## config.mk

```make
export PLATFORM = ihp-sg13g2
export DESIGN_NAME = mc_control_unit
export DESIGN_NICKNAME = d
export VERILOG_FILES = /design/src/rtl/mc_control_unit.sv
export SDC_FILE = /design/constraint.sdc
export NUM_CORES = 1
export LEC_CHECK = 0
export ABC_AREA = 1
export BUFFER_PORTS_ARGS = -buffer_cell sg13g2_buf_2
export CAP_MARGIN = 15
export CORE_ASPECT_RATIO = 1.5
export CORE_MARGIN = 20
export CORE_UTILIZATION = 30
export DETAILED_ROUTE_END_ITERATION = 10
export GPL_TIMING_DRIVEN = 0
export MAX_ROUTING_LAYER = Metal4
export PLACE_DENSITY = 0.59
export SLEW_MARGIN = 0
export SYNTH_ARGS = -nofsm -noshare
export SYNTH_HDL_FRONTEND = slang
export SYNTH_SLANG_ARGS = --single-unit
```

## constraint.sdc

```tcl
create_clock -name c_clk -period 1.84 [get_ports c_clk]
set_input_delay 0.368 -clock c_clk [delete_from_list [all_inputs] [get_ports c_clk]]
set_output_delay 0.368 -clock c_clk [all_outputs]
set_load 0.02 [all_outputs]
```

## src/rtl/mc_control_unit.sv

```systemverilog
// rtl/mc_control_unit.sv - multi-cycle FETCH/DECODE/EXEC/MEM/WB control FSM for the single datapath
// Optional jump support is compiled in with the CTRL_JUMP_EN macro.
module mc_control_unit #(
  parameter int OPCODE_WIDTH = 6,
  parameter int CNT_WIDTH    = 32
) (
  input  logic                    c_clk,
  input  logic                    c_rst,
  input  logic                    c_i_start,
  input  logic                    c_i_halt,
  input  logic [OPCODE_WIDTH-1:0] c_i_opcode,
  output logic                    c_o_ce,
  output logic                    c_o_RegDst,
  output logic                    c_o_RegWrite,
  output logic                    c_o_ALUSrc,
  output logic                    c_o_Branch,
  output logic                    c_o_MemRead,
  output logic                    c_o_MemWrite,
  output logic                    c_o_MemtoReg,
  output logic                    c_o_busy,
  output logic                    c_o_illegal,
  output logic [CNT_WIDTH-1:0]    c_o_retired
);

  localparam logic [OPCODE_WIDTH-1:0] OP_RTYPE = OPCODE_WIDTH'(6'b000000);
  localparam logic [OPCODE_WIDTH-1:0] OP_LW    = OPCODE_WIDTH'(6'b100011);
  localparam logic [OPCODE_WIDTH-1:0] OP_SW    = OPCODE_WIDTH'(6'b101011);
  localparam logic [OPCODE_WIDTH-1:0] OP_BEQ   = OPCODE_WIDTH'(6'b000100);
  localparam logic [OPCODE_WIDTH-1:0] OP_ADDI  = OPCODE_WIDTH'(6'b001000);
`ifdef CTRL_JUMP_EN
  localparam logic [OPCODE_WIDTH-1:0] OP_J     = OPCODE_WIDTH'(6'b000010);
`endif

  typedef enum logic [2:0] {
    S_IDLE,
    S_FETCH,
    S_DECODE,
    S_EXEC,
    S_MEM,
    S_WB,
    S_TRAP
  } state_e;

  state_e                  state_q, state_d;
  logic [OPCODE_WIDTH-1:0] opcode_q, opcode_d;
  logic                    illegal_q, illegal_d;
  logic [CNT_WIDTH-1:0]    retired_q, retired_d;
  logic                    retire;

  function automatic logic op_legal(input logic [OPCODE_WIDTH-1:0] op);
    logic ok;
    ok = 1'b0;
    case (op)
      OP_RTYPE, OP_LW, OP_SW, OP_BEQ, OP_ADDI: ok = 1'b1;
`ifdef CTRL_JUMP_EN
      OP_J:                                    ok = 1'b1;
`endif
      default:                                 ok = 1'b0;
    endcase
    return ok;
  endfunction

  // State, latched opcode, sticky trap flag and retire counter; reset overrides everything.
  always_ff @(posedge c_clk) begin
    if (c_rst) begin
      state_q   <= S_IDLE;
      opcode_q  <= '0;
      illegal_q <= 1'b0;
      retired_q <= '0;
    end else begin
      state_q   <= state_d;
      opcode_q  <= opcode_d;
      illegal_q <= illegal_d;
      retired_q <= retired_d;
    end
  end

  // Next-state sequencing; the final state of each instruction raises retire.
  always_comb begin
    state_d   = state_q;
    opcode_d  = opcode_q;
    illegal_d = illegal_q;
    retire    = 1'b0;
    case (state_q)
      S_IDLE: begin
        if (c_i_start && !c_i_halt) state_d = S_FETCH;
      end
      S_FETCH: state_d = S_DECODE;
      S_DECODE: begin
        opcode_d = c_i_opcode;
        if (op_legal(c_i_opcode)) begin
          state_d = S_EXEC;
        end else begin
          state_d   = S_TRAP;
          illegal_d = 1'b1;
        end
      end
      S_EXEC: begin
        case (opcode_q)
          OP_RTYPE, OP_ADDI: state_d = S_WB;
          OP_LW, OP_SW:      state_d = S_MEM;
          default:           retire  = 1'b1;  // beq and j finish in EXEC
        endcase
      end
      S_MEM: begin
        if (opcode_q == OP_LW) state_d = S_WB;
        else                   retire  = 1'b1;
      end
      S_WB:    retire  = 1'b1;
      S_TRAP:  state_d = S_TRAP;
      default: state_d = S_IDLE;
    endcase
    if (retire) state_d = c_i_halt ? S_IDLE : S_FETCH;
    retired_d = retire ? retired_q + CNT_WIDTH'(1) : retired_q;
  end

  // Moore output decode from the state register and latched opcode only.
  always_comb begin
    c_o_ce       = 1'b0;
    c_o_RegDst   = 1'b0;
    c_o_RegWrite = 1'b0;
    c_o_ALUSrc   = 1'b0;
    c_o_Branch   = 1'b0;
    c_o_MemRead  = 1'b0;
    c_o_MemWrite = 1'b0;
    c_o_MemtoReg = 1'b0;
    case (state_q)
      S_FETCH: c_o_ce = 1'b1;
      S_EXEC: begin
        c_o_ALUSrc = (opcode_q == OP_LW) || (opcode_q == OP_SW) || (opcode_q == OP_ADDI);
`ifdef CTRL_JUMP_EN
        c_o_Branch = (opcode_q == OP_BEQ) || (opcode_q == OP_J);
`else
        c_o_Branch = (opcode_q == OP_BEQ);
`endif
      end
      S_MEM: begin
        c_o_MemRead  = (opcode_q == OP_LW);
        c_o_MemWrite = (opcode_q != OP_LW);
      end
      S_WB: begin
        c_o_RegWrite = 1'b1;
        c_o_RegDst   = (opcode_q == OP_RTYPE);
        c_o_MemtoReg = (opcode_q == OP_LW);
      end
      default: ;
    endcase
  end

  assign c_o_busy    = (state_q != S_IDLE) && (state_q != S_TRAP);
  assign c_o_illegal = illegal_q;
  assign c_o_retired = retired_q;

endmodule

```

-- Word-level counts from Yosys, hierarchy flattened
Cells that the tools add are included.
- $add $sub $neg: 1
- $mul: 0
- div/mod/pow operators: 0
- magnitude comparators: 0
- equality and inequality tests: 20
- shift-type cells: 0
- muxes and demuxes: 20
- bitwise gates (word level): 1
- reductions and logical operators: 15
- operators by type and width (operator ; count):
    $add 32x1->32 const B ; 1
    $eq 6x6->1 const B ; 4
    $pmux 3 s7 ; 1
    $mux 1 ; 13
    $eq 6x3->1 const B ; 2
    $eq 6x4->1 const B ; 2
    $logic_not 6->1 ; 2
    $mux 3 ; 4
    $eq 3x3->1 const B ; 3
    $ne 3x3->1 const B ; 3
    $eq 3x2->1 const B ; 2
    $ne 6x6->1 const B ; 1
    $pmux 3 s2 ; 1
    $reduce_or 5->1 ; 1
    $ne 4x2->1 const B ; 1
    $reduce_and 4->1 ; 1
    $reduce_or 2->1 ; 2
    $reduce_or 4->1 ; 1
    $eq 3x1->1 const B ; 1
    $logic_not 3->1 ; 1
    $pmux 1 s3 ; 1
    $reduce_bool 3->1 ; 1
    $logic_and 1x1->1 ; 2
    $logic_or 1x1->1 ; 2
    other kinds (4) ; 4
- bits in registers: 42
- latch bits: 0
- memory bits (writable): 0
- ROM bits: 0
- output and inout bits: 42
- word-level logic and storage cells: 61
- memories: 0

-- Longest topological paths before layout
Gate-level depths: netlist of run 1.
- word-level depth: 7
- gate-level depth with buffers: 15
- depth with buffers taken out: 14

-- Worst setup path before layout of run 1
OpenSTA, ideal clock, no wires.
- path kind: flip-flop to flip-flop
- start: register state_q[0]
- end: register retired_q[16] (netlist: c_o_retired[16])
- setup time: 0.119 ns
- arrival time: 1.488 ns
- setup slack: 0.233 ns
- cell stages (with the launch flop): 13
- path buffers: 1
- clock period less this slack: 1.607 ns
- cells stage by stage: dfrbpq_1 > inv_4 > nor3_2 > nand3_1 > nand3_1 > buf_4 > nand4_1 > nor3_2 > nand3_1 > nor2_2 > and2_1 > nor2_1 > nor2_2
- cells in the longest elaborated chain, start to end: 2
- ends and longest elaborated chain (element ; line ; RTL):
    from (decl) ; 44 ; state_e state_q, state_d;
    from (signal assigned) ; 71 ; state_q <= state_d;
    $eq 3x3->1 or $eq 3x2->1 (tied branches) ; 84 ; case (state_q)
    $pmux 1 s3 (*) ; 84 ;
    to (signal assigned) ; 74 ; retired_q <= retired_d;
    to (decl) ; 47 ; logic [CNT_WIDTH-1:0] retired_q, retired_d;
Mark *: on every way between the ends. The rest lies on a longest branch, timed or not.
A chain may end at the register's enable or synchronous reset.

-- Worst setup path in the final report of run 1
- start: register state_q[1]
- end: register retired_q[30] (netlist: c_o_retired[30])
Same word-level chain as after synthesis.

==> results of run 1 <==
-- cell families (layout without fill, tap and decap cells) --
family	count (synthesis)	after routing
and+or+nand+nor	135	135
buffers and inverters	49	139
DFF	42	42
AOI/OAI and AO/OA	35	35
other	1	42
-- per-stage QoR --
stage | hold slack (ns) | utilization | power, uW | worst slack, ns | std cells
floorplan | 0.2793 | - | 1672 | 0.2333 | 303
global placement | 0.2730 | 0.3681 | 1782 | -0.1214 | 354
detailed placement | 0.2897 | 0.3709 | 1795 | -0.1561 | 359
CTS | 0.2674 | 0.3876 | 2199 | 0.02486 | 378
global route | 0.2576 | 0.3976 | 2297 | -0.05080 | 393
finish | 0.2792 | 0.3976 | 2194 | 0.08078 | 393
-- layout by cell type (no fill, tap or decap), types with 5 or more instances in the layout --
cell type / synthesis / routed
inv_1: 41 / 46
nand2_1: 31 / 30
o21ai_1: 13 / 13
nor3_2: 5 / 6
nor2_2: 5 / 5
a21oi_1: 20 / 20
dfrbpq_1: 42 / 38
buf_1: 4 / 26
nand3_1: 15 / 15
nor3_1: 26 / 25
buf_2: 0 / 52
buf_4: 1 / 11
nor2b_1: 8 / 7
tiehi: 1 / 42
nor2_1: 33 / 33
-- flip-flops by register name, summed over array words and instances (netlist names) --
name,cells
c_o_retired,32
state_q,3
c_o_illegal,1
opcode_q,6
-- area by class of cell --
cell class	count	share of cell area
timing repair buffer	75	0.1295
clock buffer	9	0.02620
buffer	5	0.008734
sequential	42	0.4141
tie	42	0.06114
inverter	44	0.05095
clock inverter	6	0.006550
multi-input combinational	170	0.3028
-- power by group --
part | switching (uW) | internal [uW]
logic | 236 | 146
clock network | 214 | 190
registers | 49.4 | 1360
-- worst paths after layout --
| kind | startpoint | end |
|---|---|---|
| max reg2reg | state_q[1] | c_o_retired[30] |
| max | state_q[1] | c_o_retired[30] |
| min reg2reg | c_o_illegal | c_o_illegal |
| min | c_rst | c_o_retired[24] |
-- metal layers --
metal,share of wire,GRT usage
Metal3,0.37,0.06164
Metal5,0,-
Metal4,0.0085,0
Metal2,0.62,0.1374
-- worst max-delay path, stage by stage, from the launching register on --
cell	delay, ns
dfrbpq_2	0.22
inv_4	0.04
nor3_2	0.15
nand3_1	0.13
nand3_1	0.06
buf_4	0.11
nand3_1	0.14
nor3_2	0.18
nand3_1	0.17
nor3_2	0.17
nand3_1	0.13
buf_1	0.09
nand2_1	0.03
a21oi_1	0.03
-- repair_timing --
action | in CTS | in global routing
gates resized for setup | 1 | 7
endpoints found under the setup margin | 12 | 15
pin swaps | 1 | 9
setup buffers | 4 | 15
==> summary.md, run 1 <==
| Metric | Value |
|---|---|
| Routed len/inst | `20.26 um` |
| Crit path time final | `roughly 1.8 ns` |
| Main combinational cell family by area after synthesis | `simple AND/OR/NAND/NOR gates` |
| Clk sinks | `42` |
| Initial DRT Pass Iterations | `4` |
| CTS buffer count | `9` |
| First-pass GRT wire length | `12020 um` |
| Top cells by area, synth | `dfrbpq_1 (53%), nor2_1 (6.2%), nor3_1 (6.1%)` |
| Initial antenna violation count | `0` |
| Simple-Gate Fraction of Synth Area | `0.3035` |
| Max-fanout violation count | `0` |
| Most used DFF post-synth | `dfrbpq_1` |
| Clk slew on worst S/H paths | `0.04 ns` |
| Vias in the first global route | `1904` |
| Core area | `12540 um^2` |
| Netlist cell types | `23` |
| Pins Over Slew Limit | `0` |
| Post-synthesis compound-gate area fraction | `0.08423` |
| Metal4 WL | `a little under 70 um` |
| Max-cap violations | `0` |
| 1st-iter DRT viols | `69` |
| Total Wirelength | `approximately 8000 um` |
| Cell row count | `36` |
| CTS tree | `done` |
| Initial Utilization | `0.3074` |
| WP data arrival | `1.87 ns` |
| Total GRT Usage | `0.06584` |
| FMAX | `568.4 MHz` |
| Worst VDD drop | `3.103 mV` |
| # H-tree levels | `3` |
| Synth top cells by count | `dfrbpq_1 (42), inv_1 (41), nor2_1 (33)` |
| Vias/cell | `5.000` |
| Seq/Total Area, Yosys | `0.5337` |
| DIE AREA | `23710 um^2` |
| Largest area contributor in the netlist | `dfrbpq_1` |
| CTS Buffer Depth | `2` |
| Grt total ovfl | `0` |
| Final Hold Viols | `0` |
| Crit end category | `flip-flop` |
| Area Growth Syn to Fin | `29.32%` |
| Cell area after layout | `4986 um^2` |
| Die X | `132.6 um` |
| Worst hold stages | `2` |
| Hold buffers post-CTS | `0` |
| Kind of critical path | `flip-flop to flip-flop` |
| DR DRC count | `0` |
| Tap Count | `0` |
| Multiplexer share of the synthesized area | `0` |
| CP max FO | `6` |
| R2R Setup Slk | `approximately 0.081 ns` |
| Worst min path class | `primary input to flip-flop` |
| Reg2Reg Depth | `13` |
| Layout Skew | `0.004321 ns` |
| Flops & latches, synth | `42` |
| Routed vias | `slightly below 2000` |
| Status | `finished clean` |
| Die height | `178.8 um` |
| Setup violations, final | `0` |
| Pin count of the biggest net entering global routing | `9` |
| Fin crit share | `0.9561` |
| Mapped Area | `~3900 um^2` |
| Relative slew slack | `0.9033` |
| Antenna Diode Count | `0` |
| Gate count of the mapped netlist | `262` |
| DR WL Metal3 | `between 2000 and 3000 um` |
| Post-placement cell area | `4652 um^2` |
| Flip-flop and latch area | `2065 um^2` |
| Syn avg cell area | `approximately 15 um^2` |
| Top cell type's share of synthesized area | `0.5337` |
| Yosys Warn Count | `1` |
| Final HPWL DP | `between 6000 and 7000 um` |
| CP startpoint kind | `flip-flop` |
| Final GP Congestion | `0.6248` |
| XOR/XNOR share of the synthesized area | `0` |
| Filler cell count | `~850` |
| Clock Latency Late Sink | `0.23 ns` |
| Cell with the most instances after synthesis | `dfrbpq_1` |
| Antenna viol nets, final | `0` |
| Multi-input logic area | `1510 um^2` |
| Leak Pwr | `a little under 0.5 uW` |
| CP required | `1.95 ns` |
| Share of cells above drive strength 1 | `0.2163` |
| Number of port buffers | `51` |
| Pwr/cell area | `440.1 nW/um^2` |
| Least-Margin Pin Slew | `between 0.2 and 0.25 ns` |
| Final #Nets | `399` |
| Setup TNS | `0 ns` |
| CTS root buf | `buf_4` |
| IO Count | `52` |
| DRT Metal2 WL | `4959 um` |
(Power assumes the default switching activity.)
==> run 2, diff against run 1 <==
--- a/config.mk
+++ b/config.mk
@@ -9,12 +9,11 @@
 export BUFFER_PORTS_ARGS = -buffer_cell sg13g2_buf_2
 export CAP_MARGIN = 15
 export CORE_ASPECT_RATIO = 1.5
-export CORE_MARGIN = 20
 export CORE_UTILIZATION = 30
 export DETAILED_ROUTE_END_ITERATION = 10
 export GPL_TIMING_DRIVEN = 0
 export MAX_ROUTING_LAYER = Metal4
-export PLACE_DENSITY = 0.59
+export PLACE_DENSITY = 0.61
 export SLEW_MARGIN = 0
 export SYNTH_ARGS = -nofsm -noshare
 export SYNTH_HDL_FRONTEND = slang
==> constraint.sdc (replaced) <==
create_clock -name c_clk -period 1.4 [get_ports c_clk]
set_input_delay 0.28 -clock c_clk [delete_from_list [all_inputs] [get_ports c_clk]]
set_output_delay 0.28 -clock c_clk [all_outputs]
set_load 0.02 [all_outputs]
==> summary.md, run 2 (synthesis gave the netlist of run 1 again) <==
| Metric | Value |
|---|---|
| Tap Count | `0 (unchanged)` |
| Hold buffers post-CTS | `0 (unchanged)` |
| Metal4 WL | `83 um (+22%)` |
| Final HPWL DP | `6217 um (about the same)` |
| Flip-flop and latch area | `2072 um^2 (+0.35%)` |
| DR DRC count | `0 (unchanged)` |
| Multi-input logic area | `1658 um^2 (+9.9%)` |
| Finished Core Util | `0.4324 (+0.03487)` |
| Crit end category | `flip-flop` |
| Routed vias | `2057 (+4.7%)` |
| Leak Pwr | `0.4580 uW (-4.7%)` |
| Post-placement cell area | `4687 um^2 (+0.74%)` |
| Setup TNS | `-2.864 ns (-2.864 ns)` |
| FMAX | `628.3 MHz (+11%)` |
| Clock Latency Late Sink | `0.23 ns (about the same)` |
| Clk sinks | `42 (unchanged)` |
| Hold path endpoint | `c_o_retired[24]` |
| Status | `finished, violations left` |
| Crit path cell chain | `inv_4 -> nor3_2 -> nand3_1 -> nand3_1 -> buf_4 -> nand4_1 -> nor3_2 -> nand3_1 -> buf_4 -> buf_2 -> buf_8 -> nor2b_2 -> nor2_1 -> nor3_1` |
| # H-tree levels | `3 (unchanged)` |
| CP top delay family | `simple AND/OR/NAND/NOR gates` |
| DR WL Metal3 | `3182 um (+8.4%)` |
| CTS buffer count | `9 (unchanged)` |
| WP data arrival | `1.69 ns (-0.18 ns)` |
| Kind of critical path | `flip-flop to flip-flop` |
| Max-cap violations | `0 (unchanged)` |
| CP max FO | `5 (-1)` |
| DRT Metal2 WL | `5294 um (+6.8%)` |
| Final Hold Viols | `0 (unchanged)` |
| Filler cell count | `826 (-2.6%)` |
| Cells after DPL | `359 (unchanged)` |
| Core area | `12540 um^2 (unchanged)` |
| CP Buf/Inv Count | `5 (+2)` |
| R2R Setup Slk | `-0.19 ns (-0.27 ns)` |
| Final worst slack | `-0.1916 ns (-0.2724 ns)` |
| Layout Skew | `0.007526 ns (+0.003204 ns)` |
| First-pass GRT wire length | `13410 um (+12%)` |
| Worst Hold Launch | `c_rst` |
| Die X | `127.6 um (-3.8%)` |
| Cell area after layout | `5423 um^2 (+8.8%)` |
| CP required | `1.50 ns (-0.45 ns)` |
| Number of port buffers | `51 (unchanged)` |
| Initial DRT Pass Iterations | `4 (unchanged)` |
| Final #Nets | `425 (+6.5%)` |
| Critical Path Slowest Stage Cell | `dfrbpq_2` |
| Placement Setup Slack | `-0.5134 ns (-0.3572 ns)` |
| 1st-iter DRT viols | `81 (+17%)` |
| Initial antenna violation count | `0 (unchanged)` |
| CP startpoint kind | `flip-flop` |
| Relative slew slack | `0.8876 (-0.01563)` |
| DIE AREA | `22180 um^2 (-6.5%)` |
| Worst min path class | `primary input to flip-flop` |
| Vias/cell | `4.898 (-2.0%)` |
| Antenna Diode Count | `0 (unchanged)` |
| Slowest stage delay, CP | `0.21 ns (about the same)` |
| Reg2Reg Capture Point | `c_o_retired[14]` |
| CTS root buf | `buf_4` |
| Worst hold stages | `2 (unchanged)` |
| Worst path depth | `14 (+1)` |
| Initial Utilization | `0.3074 (unchanged)` |
| Final GP Congestion | `0.5757 (-7.9%)` |
| Share of cells above drive strength 1 | `0.3333 (+0.1170)` |
| Vias in the first global route | `2075 (+9.0%)` |
| Cell row count | `36 (unchanged)` |
| Antenna viol nets, final | `0 (unchanged)` |
| Reg2Reg Depth | `14 (+1)` |
| Routed len/inst | `20.38 um (+0.57%)` |
| Grt total ovfl | `0 (unchanged)` |
| Pins Over Slew Limit | `0 (unchanged)` |
| Launching point of the worst reg2reg path | `state_q[0]` |
| Failing checks | `negative setup slack` |
| IO Count | `52 (unchanged)` |
| Area Growth Syn to Fin | `40.66%` |
| Setup violations, final | `20 (+20)` |
| Largest register FFs | `32 (unchanged)` |
| Fin crit share | `1.137 (+0.1808)` |
| Pin count of the biggest net entering global routing | `9 (unchanged)` |
| Cell repeated most along the worst path | `nand3_1` |
| CTS tree | `done` |
| Layout Cells excl Fill | `420 (+6.9%)` |
| Pwr/cell area | `559.3 nW/um^2 (+27%)` |
| Worst VDD drop | `6.670 mV (+110%)` |
| Total Wirelength | `8560 um (+7.5%)` |
| Max-fanout violation count | `0 (unchanged)` |
| Die height | `173.8 um (-2.8%)` |
| Least-Margin Pin Slew | `0.2818 ns (+0.03918 ns)` |
| Clk slew on worst S/H paths | `0.05 ns (about the same)` |
| Total GRT Usage | `0.07554 (+0.009701)` |
| Unrepaired setup endpoints after global routing | `yes` |
| Crit path time final | `1.592 ns (-0.1676 ns)` |
| Leading cell type in the layout, fill and taps excluded | `buf_2` |
| CTS Buffer Depth | `2 (unchanged)` |
| Most used cells in the layout excluding fill and tap cells | `buf_2 (63), tiehi (42), inv_1 (41), buf_1 (39), dfrbpq_1 (34)` |
==> run 2: cell types whose count changed in the layout (fill, tap and decap cells not counted), moves of 4 or more <==
cell | before | now
buf_1 | 26 | 39
buf_2 | 52 | 63
dfrbpq_1 | 38 | 34
dfrbpq_2 | 4 | 8
inv_1 | 46 | 41
nand2_1 | 30 | 21
nand2_2 | 2 | 11
nor2_1 | 33 | 25
nor2_2 | 5 | 13
nor2b_1 | 7 | 3
nor2b_2 | 1 | 5
nor3_1 | 25 | 19
nor3_2 | 6 | 12
==> run 2: per-stage QoR <==
step,hold slack [ns],power [uW]
after floorplan,0.2793,2199
after global placement,0.2967,2342
after detailed placement,0.2950,2359
after CTS,0.1717,2993
after global routing,0.1663,3178
final,0.1907,3033
==> run 2: worst max-delay path by stage <==
stage,from,to,slack (ns)
floorplan,state_q[1],c_o_retired[16],-0.20
global placement,state_q[0],c_o_retired[17],-0.51
detailed placement,state_q[0],c_o_retired[17],-0.51
CTS,opcode_q[2],c_o_retired[17],-0.15
global route,state_q[0],c_o_retired[14],-0.35
finish,state_q[0],c_o_retired[14],-0.19
==> run 2: worst register-to-register path, stage by stage, from the launching register on <==
cell,delay [ns]
dfrbpq_2,0.21
inv_4,0.04
nor3_2,0.11
nand3_1,0.11
nand3_1,0.07
buf_4,0.10
nand4_1,0.17
nor3_2,0.13
nand3_1,0.11
buf_4,0.11
buf_2,0.08
buf_8,0.07
nor2b_2,0.05
nor2_1,0.04
nor3_1,0.07
==> run 2: cell type report <==
| type | instances | share of cell area |
|---|---|---|
| flip-flops and latches | 42 | 0.3821 |
| multi-input cells | 170 | 0.3058 |
| repair buffers | 101 | 0.1666 |
| tie cells | 42 | 0.05621 |
| inverters | 44 | 0.04985 |
| clock buffers | 10 | 0.02543 |
| plain buffers | 5 | 0.008029 |
| clock inverters | 6 | 0.006022 |
==> run 2: routing by layer <==
metal,up-vias,GRT usage,part of all wire
Metal1,1155,-,-
Metal2,882,0.1526,0.62
Metal3,20,0.07430,0.37
Metal4,0,0,0.0097
Metal5,-,-,0
==> run 2: timing repair <==
item | CTS | global route
setup endpoints to repair | 21 | 33
endpoints found under the hold margin | 0 | 0
gates resized for setup | 9 | 47
setup buffers | 45 | 18
pin swaps | 15 | 19
==> run 2: where the power goes <==
group,switching (uW),internal (uW)
registers,66.4,1790
clock network,299,257
logic,350,270
total,715,2320
